File: src/rtl/jkc_pkg.sv
// Shared opcodes, FSM states and helpers for the JK bank controller.
// Imported by jkc_jk_gen and jk_bank_ctrl.
package jkc_pkg;

   localparam logic [2:0] OP_NOP         = 3'd0;
   localparam logic [2:0] OP_LOAD        = 3'd1;
   localparam logic [2:0] OP_CLEAR       = 3'd2;
   localparam logic [2:0] OP_SET_MASK    = 3'd3;
   localparam logic [2:0] OP_TOGGLE_MASK = 3'd4;
   localparam logic [2:0] OP_COUNT_UP    = 3'd5;
   localparam logic [2:0] OP_COUNT_DN    = 3'd6;
   localparam logic [2:0] OP_SHIFT_L     = 3'd7;

   typedef enum logic [1:0] {
      ST_IDLE = 2'd0,
      ST_EXEC = 2'd1,
      ST_DONE = 2'd2
   } state_t;

   // Ops whose duration comes from cmd_len.
   function automatic logic is_multi(input logic [2:0] op);
      return (op == OP_COUNT_UP) ||
             (op == OP_COUNT_DN) ||
             (op == OP_SHIFT_L);
   endfunction

endpackage

File: src/rtl/jkc_jk_gen.sv
// Combinational J/K pattern generator: (op, data, q, ser_in) -> (j, k).
// Ports: op, data[W], q[W], ser_in in; j[W], k[W] out.
module jkc_jk_gen
   import jkc_pkg::*;
#(
   parameter int W = 4
) (
   input  logic [2:0]   op,
   input  logic [W-1:0] data,
   input  logic [W-1:0] q,
   input  logic         ser_in,
   output logic [W-1:0] j,
   output logic [W-1:0] k
);

   // Toggle enables: bit i flips when all lower bits are 1 (up) or 0 (down).
   logic [W-1:0] up_t;
   logic [W-1:0] dn_t;
   logic [W-1:0] shl;

   always_comb begin
      logic cu;
      logic cd;
      cu = 1'b1;
      cd = 1'b1;
      up_t = '0;
      dn_t = '0;
      for (int i = 0; i < W; i++) begin
         up_t[i] = cu;
         dn_t[i] = cd;
         cu = cu & q[i];
         cd = cd & ~q[i];
      end
   end

   assign shl = {q[W-2:0], ser_in};

   always_comb begin
      j = '0;
      k = '0;
      unique case (op)
         OP_LOAD: begin
            j = data;
            k = ~data;
         end
         OP_CLEAR: begin
            j = '0;
            k = '1;
         end
         OP_SET_MASK: begin
            j = data;
            k = '0;
         end
         OP_TOGGLE_MASK: begin
            j = data;
            k = data;
         end
         OP_COUNT_UP: begin
            j = up_t;
            k = up_t;
         end
         OP_COUNT_DN: begin
            j = dn_t;
            k = dn_t;
         end
         OP_SHIFT_L: begin
            j = shl;
            k = ~shl;
         end
         default: begin
            j = '0;
            k = '0;
         end
      endcase
   end

endmodule

File: src/rtl/jk_bank_ctrl.sv
// Command sequencer for a W-bit JK flop bank (IDLE/EXEC/DONE FSM).
// Ports: clk, reset_n (async low); cmd_valid/ready/op/data/len handshake;
//   ser_in, abort, q_in in; j_out, k_out, busy, done, aborted out.
// Optional JKC_READBACK_EN adds rsp_data[W]/rsp_valid readback of q_in.
module jk_bank_ctrl
   import jkc_pkg::*;
#(
   parameter int W     = 4,
   parameter int LEN_W = 8
) (
   input  logic             clk,
   input  logic             reset_n,
   input  logic             cmd_valid,
   output logic             cmd_ready,
   input  logic [2:0]       cmd_op,
   input  logic [W-1:0]     cmd_data,
   input  logic [LEN_W-1:0] cmd_len,
   input  logic             ser_in,
   input  logic             abort,
   input  logic [W-1:0]     q_in,
   output logic [W-1:0]     j_out,
   output logic [W-1:0]     k_out,
   output logic             busy,
   output logic             done,
`ifdef JKC_READBACK_EN
   output logic [W-1:0]     rsp_data,
   output logic             rsp_valid,
`endif
   output logic             aborted
);

   localparam logic [LEN_W-1:0] ONE = LEN_W'(1);

   state_t           state_q;
   state_t           state_d;
   logic [2:0]       op_q;
   logic [W-1:0]     data_q;
   logic [LEN_W-1:0] cnt_q;
   logic             ab_q;
   logic [W-1:0]     gen_j;
   logic [W-1:0]     gen_k;
   logic             hs;

   jkc_jk_gen #(.W(W)) u_gen (
      .op     (op_q),
      .data   (data_q),
      .q      (q_in),
      .ser_in (ser_in),
      .j      (gen_j),
      .k      (gen_k)
   );

   assign hs = cmd_valid & cmd_ready;

   always_ff @(posedge clk or negedge reset_n) begin
      if (!reset_n) begin
         state_q <= ST_IDLE;
         op_q    <= OP_NOP;
         data_q  <= '0;
         cnt_q   <= '0;
         ab_q    <= 1'b0;
      end else begin
         state_q <= state_d;
         if (hs) begin
            op_q   <= cmd_op;
            data_q <= cmd_data;
            ab_q   <= 1'b0;
            if (is_multi(cmd_op) && cmd_len != '0)
               cnt_q <= cmd_len;
            else
               cnt_q <= ONE;
         end else if (state_q == ST_EXEC) begin
            cnt_q <= cnt_q - ONE;
            if (abort)
               ab_q <= 1'b1;
         end
      end
   end

   always_comb begin
      state_d   = state_q;
      cmd_ready = 1'b0;
      busy      = 1'b0;
      done      = 1'b0;
      aborted   = 1'b0;
      j_out     = '0;
      k_out     = '0;
      unique case (state_q)
         ST_IDLE: begin
            // Ready is gated by reset_n so it is low throughout reset.
            cmd_ready = reset_n;
            if (cmd_valid && reset_n)
               state_d = (cmd_op == OP_NOP) ? ST_DONE : ST_EXEC;
         end
         ST_EXEC: begin
            busy = 1'b1;
            if (abort) begin
               // Suppress this cycle's bank update, even on the last step.
               state_d = ST_DONE;
            end else begin
               j_out = gen_j;
               k_out = gen_k;
               if (cnt_q == ONE)
                  state_d = ST_DONE;
            end
         end
         ST_DONE: begin
            done    = 1'b1;
            aborted = ab_q;
            state_d = ST_IDLE;
         end
         default: state_d = ST_IDLE;
      endcase
   end

`ifdef JKC_READBACK_EN
   always_ff @(posedge clk or negedge reset_n) begin
      if (!reset_n) begin
         rsp_data  <= '0;
         rsp_valid <= 1'b0;
      end else begin
         rsp_valid <= (state_q == ST_DONE);
         if (state_q == ST_DONE)
            rsp_data <= q_in;
      end
   end
`endif

endmodule

File: config.mk
export PLATFORM = ihp-sg13g2
export DESIGN_NAME = jk_bank_ctrl
export DESIGN_NICKNAME = d
export VERILOG_FILES = /design/src/rtl/jkc_pkg.sv /design/src/rtl/jkc_jk_gen.sv /design/src/rtl/jk_bank_ctrl.sv
export SDC_FILE = /design/constraint.sdc
export NUM_CORES = 1
export LEC_CHECK = 0
export ABC_AREA = 1
export BUFFER_PORTS_ARGS = -buffer_cell sg13g2_buf_2
export CORE_MARGIN = 20
export CORE_UTILIZATION = 46
export DETAILED_ROUTE_END_ITERATION = 12
export PLACE_DENSITY = 0.7
export SLEW_MARGIN = 25
export SYNTH_ARGS = -nofsm -noshare
export SYNTH_HDL_FRONTEND = slang
export SYNTH_SLANG_ARGS = --single-unit
File: constraint.sdc
create_clock -name clk -period 2 [get_ports clk]
set_input_delay 0.1 -clock clk [delete_from_list [all_inputs] [get_ports clk]]
set_output_delay 0.1 -clock clk [all_outputs]
set_load 0.005 [all_outputs]
==> flow_metrics.env, run 1 <==
export IMPL_vias=1305
export IMPL_antenna_found_initial=0
export IMPL_cap_viol_max_count=0
export IMPL_p_seq_share_pct=50.4
export IMPL_dpl_hpwl_um=4100
export IMPL_drc=0
export IMPL_fanout_violations=0
export IMPL_grt_max_degree=9
export IMPL_synth_common_cells="nor2_1 (38), nand2_1 (36), a21oi_1 (20)"
export IMPL_die_x_um=112
export IMPL_tapCellCount=0
export IMPL_path_clk_slew_ns=0.04
export IMPL_outcome="complete, no violations"
export IMPL_max_slew_margin_pct=89.5
export IMPL_antenna_cells=0
export IMPL_io_buffers=34
export IMPL_syn_area_sq_mm=0.00240
export IMPL_seq_area_frac_synth_pct=36.7
export IMPL_combPwrFrac_pct=38.9
export IMPL_wl_per_cell_um=20.3
export IMPL_overflow=0
export IMPL_drt_pass1_iterations=4
export IMPL_crit_arrival_ns=1.10
export IMPL_numCtsBuffers=5
export IMPL_synth_nets=219
export IMPL_yosysMostFrequentCell="nor2_1"
export IMPL_finalCritPeriodShare_pct=60.2
export IMPL_power_switching_w=0.000573
export IMPL_grt_pass1_vias=1311
export IMPL_cts_resized=0
export IMPL_path_class="flip-flop to output port"
export IMPL_final_nets=263
export IMPL_swShare_pct=34.7
export IMPL_holdBufCountCts=0
export IMPL_ant_nets=0
export IMPL_setup_viol_count_final=0
export IMPL_clk_latency_ns=0.19
export IMPL_worstPathMaxFanout=6
export IMPL_rsz0062_at_grt="no"
export IMPL_core_area_sq_mm=0.00490
export IMPL_synth_seq_cells=18
export IMPL_timing_fmax_mhz=831
export IMPL_ys_top_cells_by_area="dfrbpq_1 (37%), nor2_1 (11%), nand2_1 (11%), a21oi_1 (7.5%), nand3_1 (4.2%)"
export IMPL_start_util_pct=49.1
export IMPL_power_static_leakage_nw=143
export IMPL_num_rows=18
export IMPL_internal_power_w=0.00108
export IMPL_power_frac_clock_pct=10.7
export IMPL_drive_above_1_share_pct=26.4
export IMPL_syn_inst=195
export IMPL_ys_types=24
export IMPL_period_needed_ns=1.20
export IMPL_yosysTopAreaCellShare_pct=36.7
export IMPL_r2r_slack_ns=0.91
export IMPL_root_buffer="buf_4"
export IMPL_cts_setup_buffers=0
export IMPL_syn_to_final_growth_pct=16.2
export IMPL_grt_pass1_wl_um=7840
export IMPL_worstPathRequired_ns=1.90
export IMPL_holdPathStages=3
export IMPL_fin_tns_setup_ns=0
export IMPL_slew_viol_final=0
export IMPL_end_kind="output port"
export IMPL_routabilityCongestion=0.502
export IMPL_io_pins=36
export IMPL_die_area_sq_mm=0.0126
export IMPL_crit_path_start_kind="flip-flop"
export IMPL_ir_worst_vdd_mv=9.00
export IMPL_grt_usage_pct=5.66
export IMPL_ctsHtreeMaxLevel=2
export IMPL_synth_warning_count=1
export IMPL_syn_avg_cell_area_sq_um=12.3
export IMPL_first_iter_violations=35
export IMPL_pwr_density_cell_mw_per_mm2=591
export IMPL_r2r_cells=8
export IMPL_synth_largest_area_cell="dfrbpq_1"
export IMPL_clock_path_buffers=2
export IMPL_cts_tree="done"
export IMPL_wirelength_um=4850
export IMPL_synth_flop_cell="dfrbpq_1"
export IMPL_viasPerCell=5.46
export IMPL_hold_path_class="primary input to flip-flop"
export IMPL_finalPower_w=0.00165
export IMPL_die_h_um=112
export IMPL_clock_sinks=18
export IMPL_hold_viol=0
export IMPL_skew_ns=0.00636
export IMPL_tightest_slew_ns=0.263
==> logic make-up (layout without fill, tap and decap cells) <==
| family | count (synthesis) | after routing | synth area share, % |
|---|---|---|---|
| DFF | 18 | 18 | 36.7 |
| muxes | 2 | 2 | 1.51 |
| xor gates and xnor gates | 1 | 1 | 0.604 |
| buffers and inverters | 24 | 68 | 7.70 |
| AOI/OAI and AO/OA | 28 | 28 | 10.8 |
| and+or+nand+nor | 122 | 122 | 42.7 |
==> placed cells by master (no fill, tap or decap), drive strengths merged <==
master	netlist	layout
nand3	11	11
nand2	40	40
a21oi	21	21
nand3b	3	3
nand2b	2	2
nand4	2	2
o21ai	7	7
inv	22	24
nor2b	5	5
buf	2	44
nor2	46	46
mux2	2	2
xnor2	1	1
and2	1	1
dfrbpq	18	18
nor3	12	12
==> final cells by class <==
type	instances	area [sq um]
repair buffers	39	345
inverters	22	147
clock buffers	5	72.6
clock inverters	2	10.9
multi-input cells	153	1340
flip-flops and latches	18	882
fillers	299	2100
==> worst max-delay path: stages, from the launching register on <==
cell and delay (ns):
dfrbpq_1 0.26, nand3_1 0.28, o21ai_1 0.15, nor2_1 0.06
a21oi_1 0.08, buf_2 0.10
==> metal layers <==
| layer | GRT usage (%) | part of all wire [%] | wire length (um) | up-vias |
|---|---|---|---|---|
| Metal1 | - | - | - | 730 |
| Metal2 | 14.3 | 53 | 2590 | 555 |
| Metal3 | 9.03 | 45 | 2190 | 20 |
| Metal4 | 0 | 1.6 | 80 | 0 |
| Metal5 | 0 | 0 | 0 | - |
==> per-stage QoR <==
step / utilization [%] / area [sq um] / hold slack [ns] / cells / setup WS, ns
after CTS: 57.0 / 2790 / 0.0971 / 239 / 0.810
after global routing: 57.0 / 2790 / 0.102 / 239 / 0.678
after detailed placement: 55.3 / 2710 / 0.281 / 232 / 0.923
after global placement: 55.3 / 2710 / 0.271 / 232 / 0.943
after floorplan: - / 2400 / 0.197 / 195 / 1.21
final: 57.0 / 2790 / 0.0987 / 239 / 0.797
==> power groups by stage <==
stage	clock (W)	sequential (W)	combinational, W
after floorplan	0	0.000807	0.000478
after global placement	0	0.000831	0.000617
after detailed placement	0	0.000836	0.000641
after CTS	0.000180	0.000832	0.000644
after global routing	0.000193	0.000851	0.000730
final	0.000176	0.000832	0.000642
==> registers in the layout, indices dropped and copies added, names as in the netlist <==
name and cells:
state_q 2, op_q 3, ab_q 1, cnt_q 8, data_q 4
==> path summary, 6_finish.rpt <==
kind                                   startpoint                    end
setup / recovery              op_q[1]$_DFFE_PN0P_               k_out[3]
hold / removal                        cmd_data[2]  data_q[2]$_DFFE_PN0P_
setup reg to reg           state_q[1]$_DFFE_PN0P_   cnt_q[2]$_DFFE_PN0P_
hold reg to reg                  ab_q$_DFFE_PN0P_       ab_q$_DFFE_PN0P_
max in group asynchronous                 reset_n   cnt_q[2]$_DFFE_PN0P_
min in group asynchronous                 reset_n   cnt_q[6]$_DFFE_PN0P_
No activity file was read; power rests on OpenSTA's default activity.
==> run 2, diff against run 1 <==
Clock period 2 ns to 1.2 ns, I/O delays scaled along.
==> run 2 against run 1 <==
  * Sequential share of layout area down 0.49 points
  * Clock skew down 0.0028 ns
  * Register-to-register slack worse by 0.67 ns
  * Non-clock buffer count up 4
  * Clock power up 72%
  * Flip-flop and latch count unchanged
==> flow_metrics.env, run 2 (synthesis results as in run 1) <==
export IMPL_clk_latency_ns=0.19
export IMPL_wirelength_um=5270
export IMPL_route_metal3_wl_um=2300
export IMPL_critPathBufInv=2
export IMPL_crit_path_start_kind="flip-flop"
export IMPL_crit_arrival_ns=1.06
export IMPL_num_rows=18
export IMPL_routabilityCongestion=0.503
export IMPL_first_iter_violations=71
export IMPL_max_slew_margin_pct=90.0
export IMPL_setup_viol_count_final=0
export IMPL_viasPerCell=5.65
export IMPL_final_nets=267
export IMPL_grt_pass1_wl_um=8600
export IMPL_drive_above_1_share_pct=29.6
export IMPL_reg_top3="cnt_q (8), data_q (4), op_q (3)"
export IMPL_root_buffer="buf_4"
export IMPL_regMostFlops="cnt_q"
export IMPL_crit_start="op_q[2]$_DFFE_PN0P_"
export IMPL_numCtsBuffers=5
export IMPL_largest_register_ffs=8
export IMPL_io_pins=36
export IMPL_finalCritPeriodShare_pct=93.2
export IMPL_die_h_um=112
export IMPL_final_common_cell="nor2_1"
export IMPL_post_dp_cell_area_sq_mm=0.00272
export IMPL_design_area_sq_mm=0.00286
export IMPL_wl_metal4_um=113
export IMPL_end_kind="output port"
export IMPL_dpl_hpwl_um=4320
export IMPL_path_class="flip-flop to output port"
export IMPL_grt_usage_pct=6.13
export IMPL_dpl_cell_count=233
export IMPL_cpMaxStageDelayCell="dfrbpq_2"
export IMPL_cap_viol_max_count=0
export IMPL_hold_path_class="primary input to flip-flop"
export IMPL_critPathMaxStageDelay_ns=0.23
export IMPL_clock_sinks=18
export IMPL_clock_path_buffers=2
export IMPL_fillers=313
export IMPL_holdBufCountCts=0
export IMPL_vias=1373
export IMPL_stdcell_count=243
export IMPL_io_buffers=34
export IMPL_ant_nets=0
export IMPL_ir_worst_vdd_mv=9.07
export IMPL_outcome="complete, no violations"
export IMPL_wl_per_cell_um=21.7
export IMPL_period_needed_ns=1.12
export IMPL_crit_family="compound AO/OA/AOI/OAI gates"
export IMPL_antenna_cells=0
export IMPL_die_x_um=112
export IMPL_drt_pass1_iterations=4
export IMPL_timing_fmax_mhz=894
export IMPL_r2r_start="state_q[1]$_DFFE_PN0P_"
export IMPL_pwr_density_cell_mw_per_mm2=989
export IMPL_drc=0
export IMPL_start_util_pct=49.1
export IMPL_ctsHtreeMaxLevel=2
export IMPL_min_from="cmd_op[0]"
export IMPL_cts_tree="done"
export IMPL_core_area_sq_mm=0.00490
export IMPL_hold_viol=0
export IMPL_path_clk_slew_ns=0.04
export IMPL_worstPathRequired_ns=1.14
export IMPL_final_cell_mix="nor2_1 (38), buf_2 (35), nand2_1 (34)"
export IMPL_fanout_violations=0
export IMPL_skew_ns=0.00357
export IMPL_worstPathMaxFanout=7
export IMPL_power_static_leakage_nw=135
export IMPL_die_area_sq_mm=0.0126
export IMPL_syn_to_final_growth_pct=18.8
export IMPL_grt_pass1_vias=1425
export IMPL_crit_chain="inv_1 -> a21oi_1 -> o21ai_1 -> o21ai_1 -> a21oi_1 -> nor2_1 -> buf_2"
export IMPL_tightest_slew_ns=0.250
export IMPL_overflow=0
export IMPL_tapCellCount=0
export IMPL_metal2_length_um=2860
export IMPL_fin_tns_setup_ns=0
export IMPL_grt_max_degree=9
export IMPL_antenna_found_initial=0
export IMPL_slew_viol_final=0
## run 2: cell types whose count changed in the layout (fill, tap and decap cells not counted)
cell,before,now
buf_2,34,35
buf_1,5,8
a21oi_2,1,3
nand2_2,4,6
nand2_1,36,34
nor3_2,1,2
nor3_1,11,10
dfrbpq_1,18,15
dfrbpq_2,0,3
a21oi_1,20,18
## run 2: worst reg2reg max path, delay by kind of cell (launching register included)
kind | cells | stage delay, ns
buffers and inverters | 2 | 0.32
AND/OR/NAND/NOR | 2 | 0.12
flip-flops | 1 | 0.22
multiplexers | 1 | 0.18
## run 2: what timing repair did
item	CTS	global route
gates resized for setup	0	8
endpoints found under the setup margin	0	7
setup buffers	0	3
hold endpoints to repair	0	0
## run 2: metrics by stage
stage	hold WS [ns]	power, W	setup slack, ns	util (%)
3_3_place_gp	0.245	0.00241	0.284	55.5
4_1_cts	0.0530	0.00278	0.0106	57.2
6_report	0.0558	0.00282	0.0817	58.3
3_5_place_dp	0.249	0.00247	0.213	55.5
2_1_floorplan	0.157	0.00214	0.409	-
5_1_grt	0.0518	0.00303	-0.0155	58.3
## run 2: power breakdown
part	total, W	switching, W	internal, W
Clock	0.000302	0.000144	0.000158
Combinational	0.00113	0.000671	0.000456
Sequential	0.00139	0.000181	0.00121
## run 2: area by class of cell
class / count / area [sq um] / area share [%]
Clock buffer: 5 / 72.6 / 2.54
Timing Repair Buffer: 43 / 376 / 13.2
Clock inverter: 2 / 10.9 / 0.381
Multi-Input combinational cell: 153 / 1360 / 47.7
Inverter: 22 / 147 / 5.15
Sequential cell: 18 / 887 / 31.1
## run 2: per-layer routing
| layer | global-route usage, % | share of wire [%] | vias to the layer above |
|---|---|---|---|
| Metal5 | 0 | 0 | - |
| Metal4 | 0 | 2.1 | 0 |
| Metal1 | - | - | 737 |
| Metal2 | 15.6 | 54 | 610 |
| Metal3 | 9.67 | 44 | 26 |
## run 2: final timing paths
path | end | slack (ns) | depth (start not counted)
min in group asynchronous | state_q[0]$_DFFE_PN0P_ | 0.09 | 1
max reg2reg | data_q[0]$_DFFE_PN0P_ | 0.24 | 5
min | op_q[0]$_DFFE_PN0P_ | 0.06 | 3
min reg2reg | ab_q$_DFFE_PN0P_ | 0.30 | 2
max | j_out[0] | 0.08 | 7
max in group asynchronous | cnt_q[0]$_DFFE_PN0P_ | 0.79 | 2
==> run 3, diff against run 2 <==
Settings changed: BUFFER_PORTS_ARGS -buffer_cell sg13g2_buf_2 to default, DONT_BUFFER_PORTS from default to 1, PLACE_DENSITY 0.7 to default.
==> run 3 against run 2 <==
  * Sequential share of layout area rose by 3.1 points
  * Combinational power fell by 12%
  * Routed wire length fell by 7.6%
  * Cell count fell by 13%
  * Count of clock-buffer cells in the layout did not move
  * Via count fell by 8.3%
  * Worst hold slack got worse by 0.044 ns
  * Flip-flop and latch count did not move
  * First-iteration DRC count fell by 35%
  * Global-route usage fell by 0.62 points
  * Critical endpoint is now k_out[2]
  * Highest routed layer unchanged
==> flow_metrics.env, run 3 (synthesis results as in run 1) <==
export IMPL_critPathMaxStageDelay_ns=0.27
export IMPL_holdPathStages=2
export IMPL_max_slew_margin_pct=89.8
export IMPL_pwr_density_cell_mw_per_mm2=1030
export IMPL_antenna_cells=0
export IMPL_routabilityCongestion=0.495
export IMPL_setup_ws_ns=0.115
export IMPL_timing_fmax_mhz=922
export IMPL_tapCellCount=0
export IMPL_ir_worst_vdd_mv=7.51
export IMPL_fin_tns_setup_ns=0
export IMPL_numCtsBuffers=5
export IMPL_end_kind="output port"
export IMPL_grt_usage_pct=5.51
export IMPL_cts_tree="done"
export IMPL_worstPathMaxFanout=6
export IMPL_period_needed_ns=1.08
export IMPL_finalCritPeriodShare_pct=90.4
export IMPL_power_static_leakage_nw=152
export IMPL_grt_pass1_wl_um=7710
export IMPL_path_clk_slew_ns=0.04
export IMPL_multiInputGateArea_sq_mm=0.00134
export IMPL_overflow=0
export IMPL_hold_path_class="primary input to flip-flop"
export IMPL_viasPerCell=5.94
export IMPL_grt_max_degree=19
export IMPL_holdBufCountCts=5
export IMPL_layout_area_seq_sq_um=882
export IMPL_cts_resized=0
export IMPL_crit_path_start_kind="flip-flop"
export IMPL_final_nets=236
export IMPL_cap_viol_max_count=0
export IMPL_finalPower_w=0.00267
export IMPL_cpMaxStageDelayCell="nand3_1"
export IMPL_reg_top3="cnt_q (8), data_q (4), op_q (3)"
export IMPL_antenna_found_initial=0
export IMPL_setup_viol_count_final=0
export IMPL_first_iter_violations=46
export IMPL_final_common_cell="nor2_1"
export IMPL_io_pins=36
export IMPL_regMostFlops="cnt_q"
export IMPL_die_x_um=112
export IMPL_grt_pass1_vias=1291
export IMPL_drc=0
export IMPL_clock_sinks=18
export IMPL_final_core_util_pct=52.7
export IMPL_path_class="flip-flop to output port"
export IMPL_wl_per_cell_um=23.0
export IMPL_crit_arrival_ns=1.02
export IMPL_vias=1259
export IMPL_fanout_violations=0
export IMPL_wirelength_um=4870
export IMPL_skew_ns=0.00592
export IMPL_die_area_sq_mm=0.0126
export IMPL_core_area_sq_mm=0.00490
export IMPL_tightest_slew_ns=0.257
export IMPL_root_buffer="buf_4"
export IMPL_clock_path_buffers=2
export IMPL_slew_viol_final=0
export IMPL_cts_setup_buffers=0
export IMPL_ctsHtreeMaxLevel=2
export IMPL_fillers=316
export IMPL_final_cell_mix="nor2_1 (38), nand2_1 (36), a21oi_1 (20)"
export IMPL_outcome="complete, no violations"
export IMPL_dpl_hpwl_um=3900
export IMPL_syn_to_final_growth_pct=7.47
export IMPL_num_rows=18
export IMPL_worstPathRequired_ns=1.14
export IMPL_clk_latency_ns=0.18
export IMPL_io_buffers=0
export IMPL_drive_above_1_share_pct=14.2
export IMPL_crit_chain="nand3_1 -> o21ai_1 -> nor3_1 -> nor2_1"
export IMPL_rsz0062_at_grt="no"
export IMPL_hold_viol=0
export IMPL_ant_nets=0
export IMPL_drt_pass1_iterations=4
export IMPL_r2r_cells=6
export IMPL_start_util_pct=49.1
export IMPL_die_h_um=112
export IMPL_pre_cts_slack_ns=0.222
export IMPL_largest_register_ffs=8
-- run 3: report_power, final --
group / switching, W / internal (W)
Combinational: 0.000609 / 0.000382
Sequential: 0.000174 / 0.00120
Clock: 0.000140 / 0.000158
-- run 3: cell type report --
type	instances	share of cell area, %
Multi-Input combinational cell	153	51.8
Sequential cell	18	34.1
Inverter	22	5.69
Timing Repair Buffer	12	5.20
Clock buffer	5	2.81
Clock inverter	2	0.421
-- run 3: critical path: cells and delay by family (launching register included) --
| family | cells | cell delay, ns |
|---|---|---|
| and+or+nand+nor | 3 | 0.43 |
| AOI/OAI and AO/OA | 1 | 0.16 |
| DFF | 1 | 0.25 |
-- run 3: worst paths after layout --
kind | endpoint | startpoint | slack (ns)
max in group asynchronous | data_q[2]$_DFFE_PN0P_ | reset_n | 0.18
min | cnt_q[1]$_DFFE_PN0P_ | cmd_len[1] | 0.01
min in group asynchronous | cnt_q[7]$_DFFE_PN0P_ | reset_n | 0.44
max | k_out[2] | op_q[1]$_DFFE_PN0P_ | 0.12
min reg2reg | ab_q$_DFFE_PN0P_ | ab_q$_DFFE_PN0P_ | 0.29
max reg2reg | data_q[3]$_DFFE_PN0P_ | state_q[1]$_DFFE_PN0P_ | 0.20
-- run 3: routing by layer --
metal | routed length, um | up-vias | track usage [%]
Metal4 | 43 | 0 | 0
Metal1 | - | 676 | -
Metal2 | 2540 | 566 | 13.3
Metal5 | 0 | - | 0
Metal3 | 2290 | 17 | 9.29
-- run 3: stage by stage --
step / std cells / instance area (sq um) / hold WS [ns]
2_1_floorplan: 195 / 2400 / 0.157
6_report: 212 / 2580 / 0.0122
3_5_place_dp: 198 / 2400 / 0.167
5_1_grt: 212 / 2580 / 0.00618
3_3_place_gp: 198 / 2400 / 0.164
4_1_cts: 210 / 2570 / 0.00871
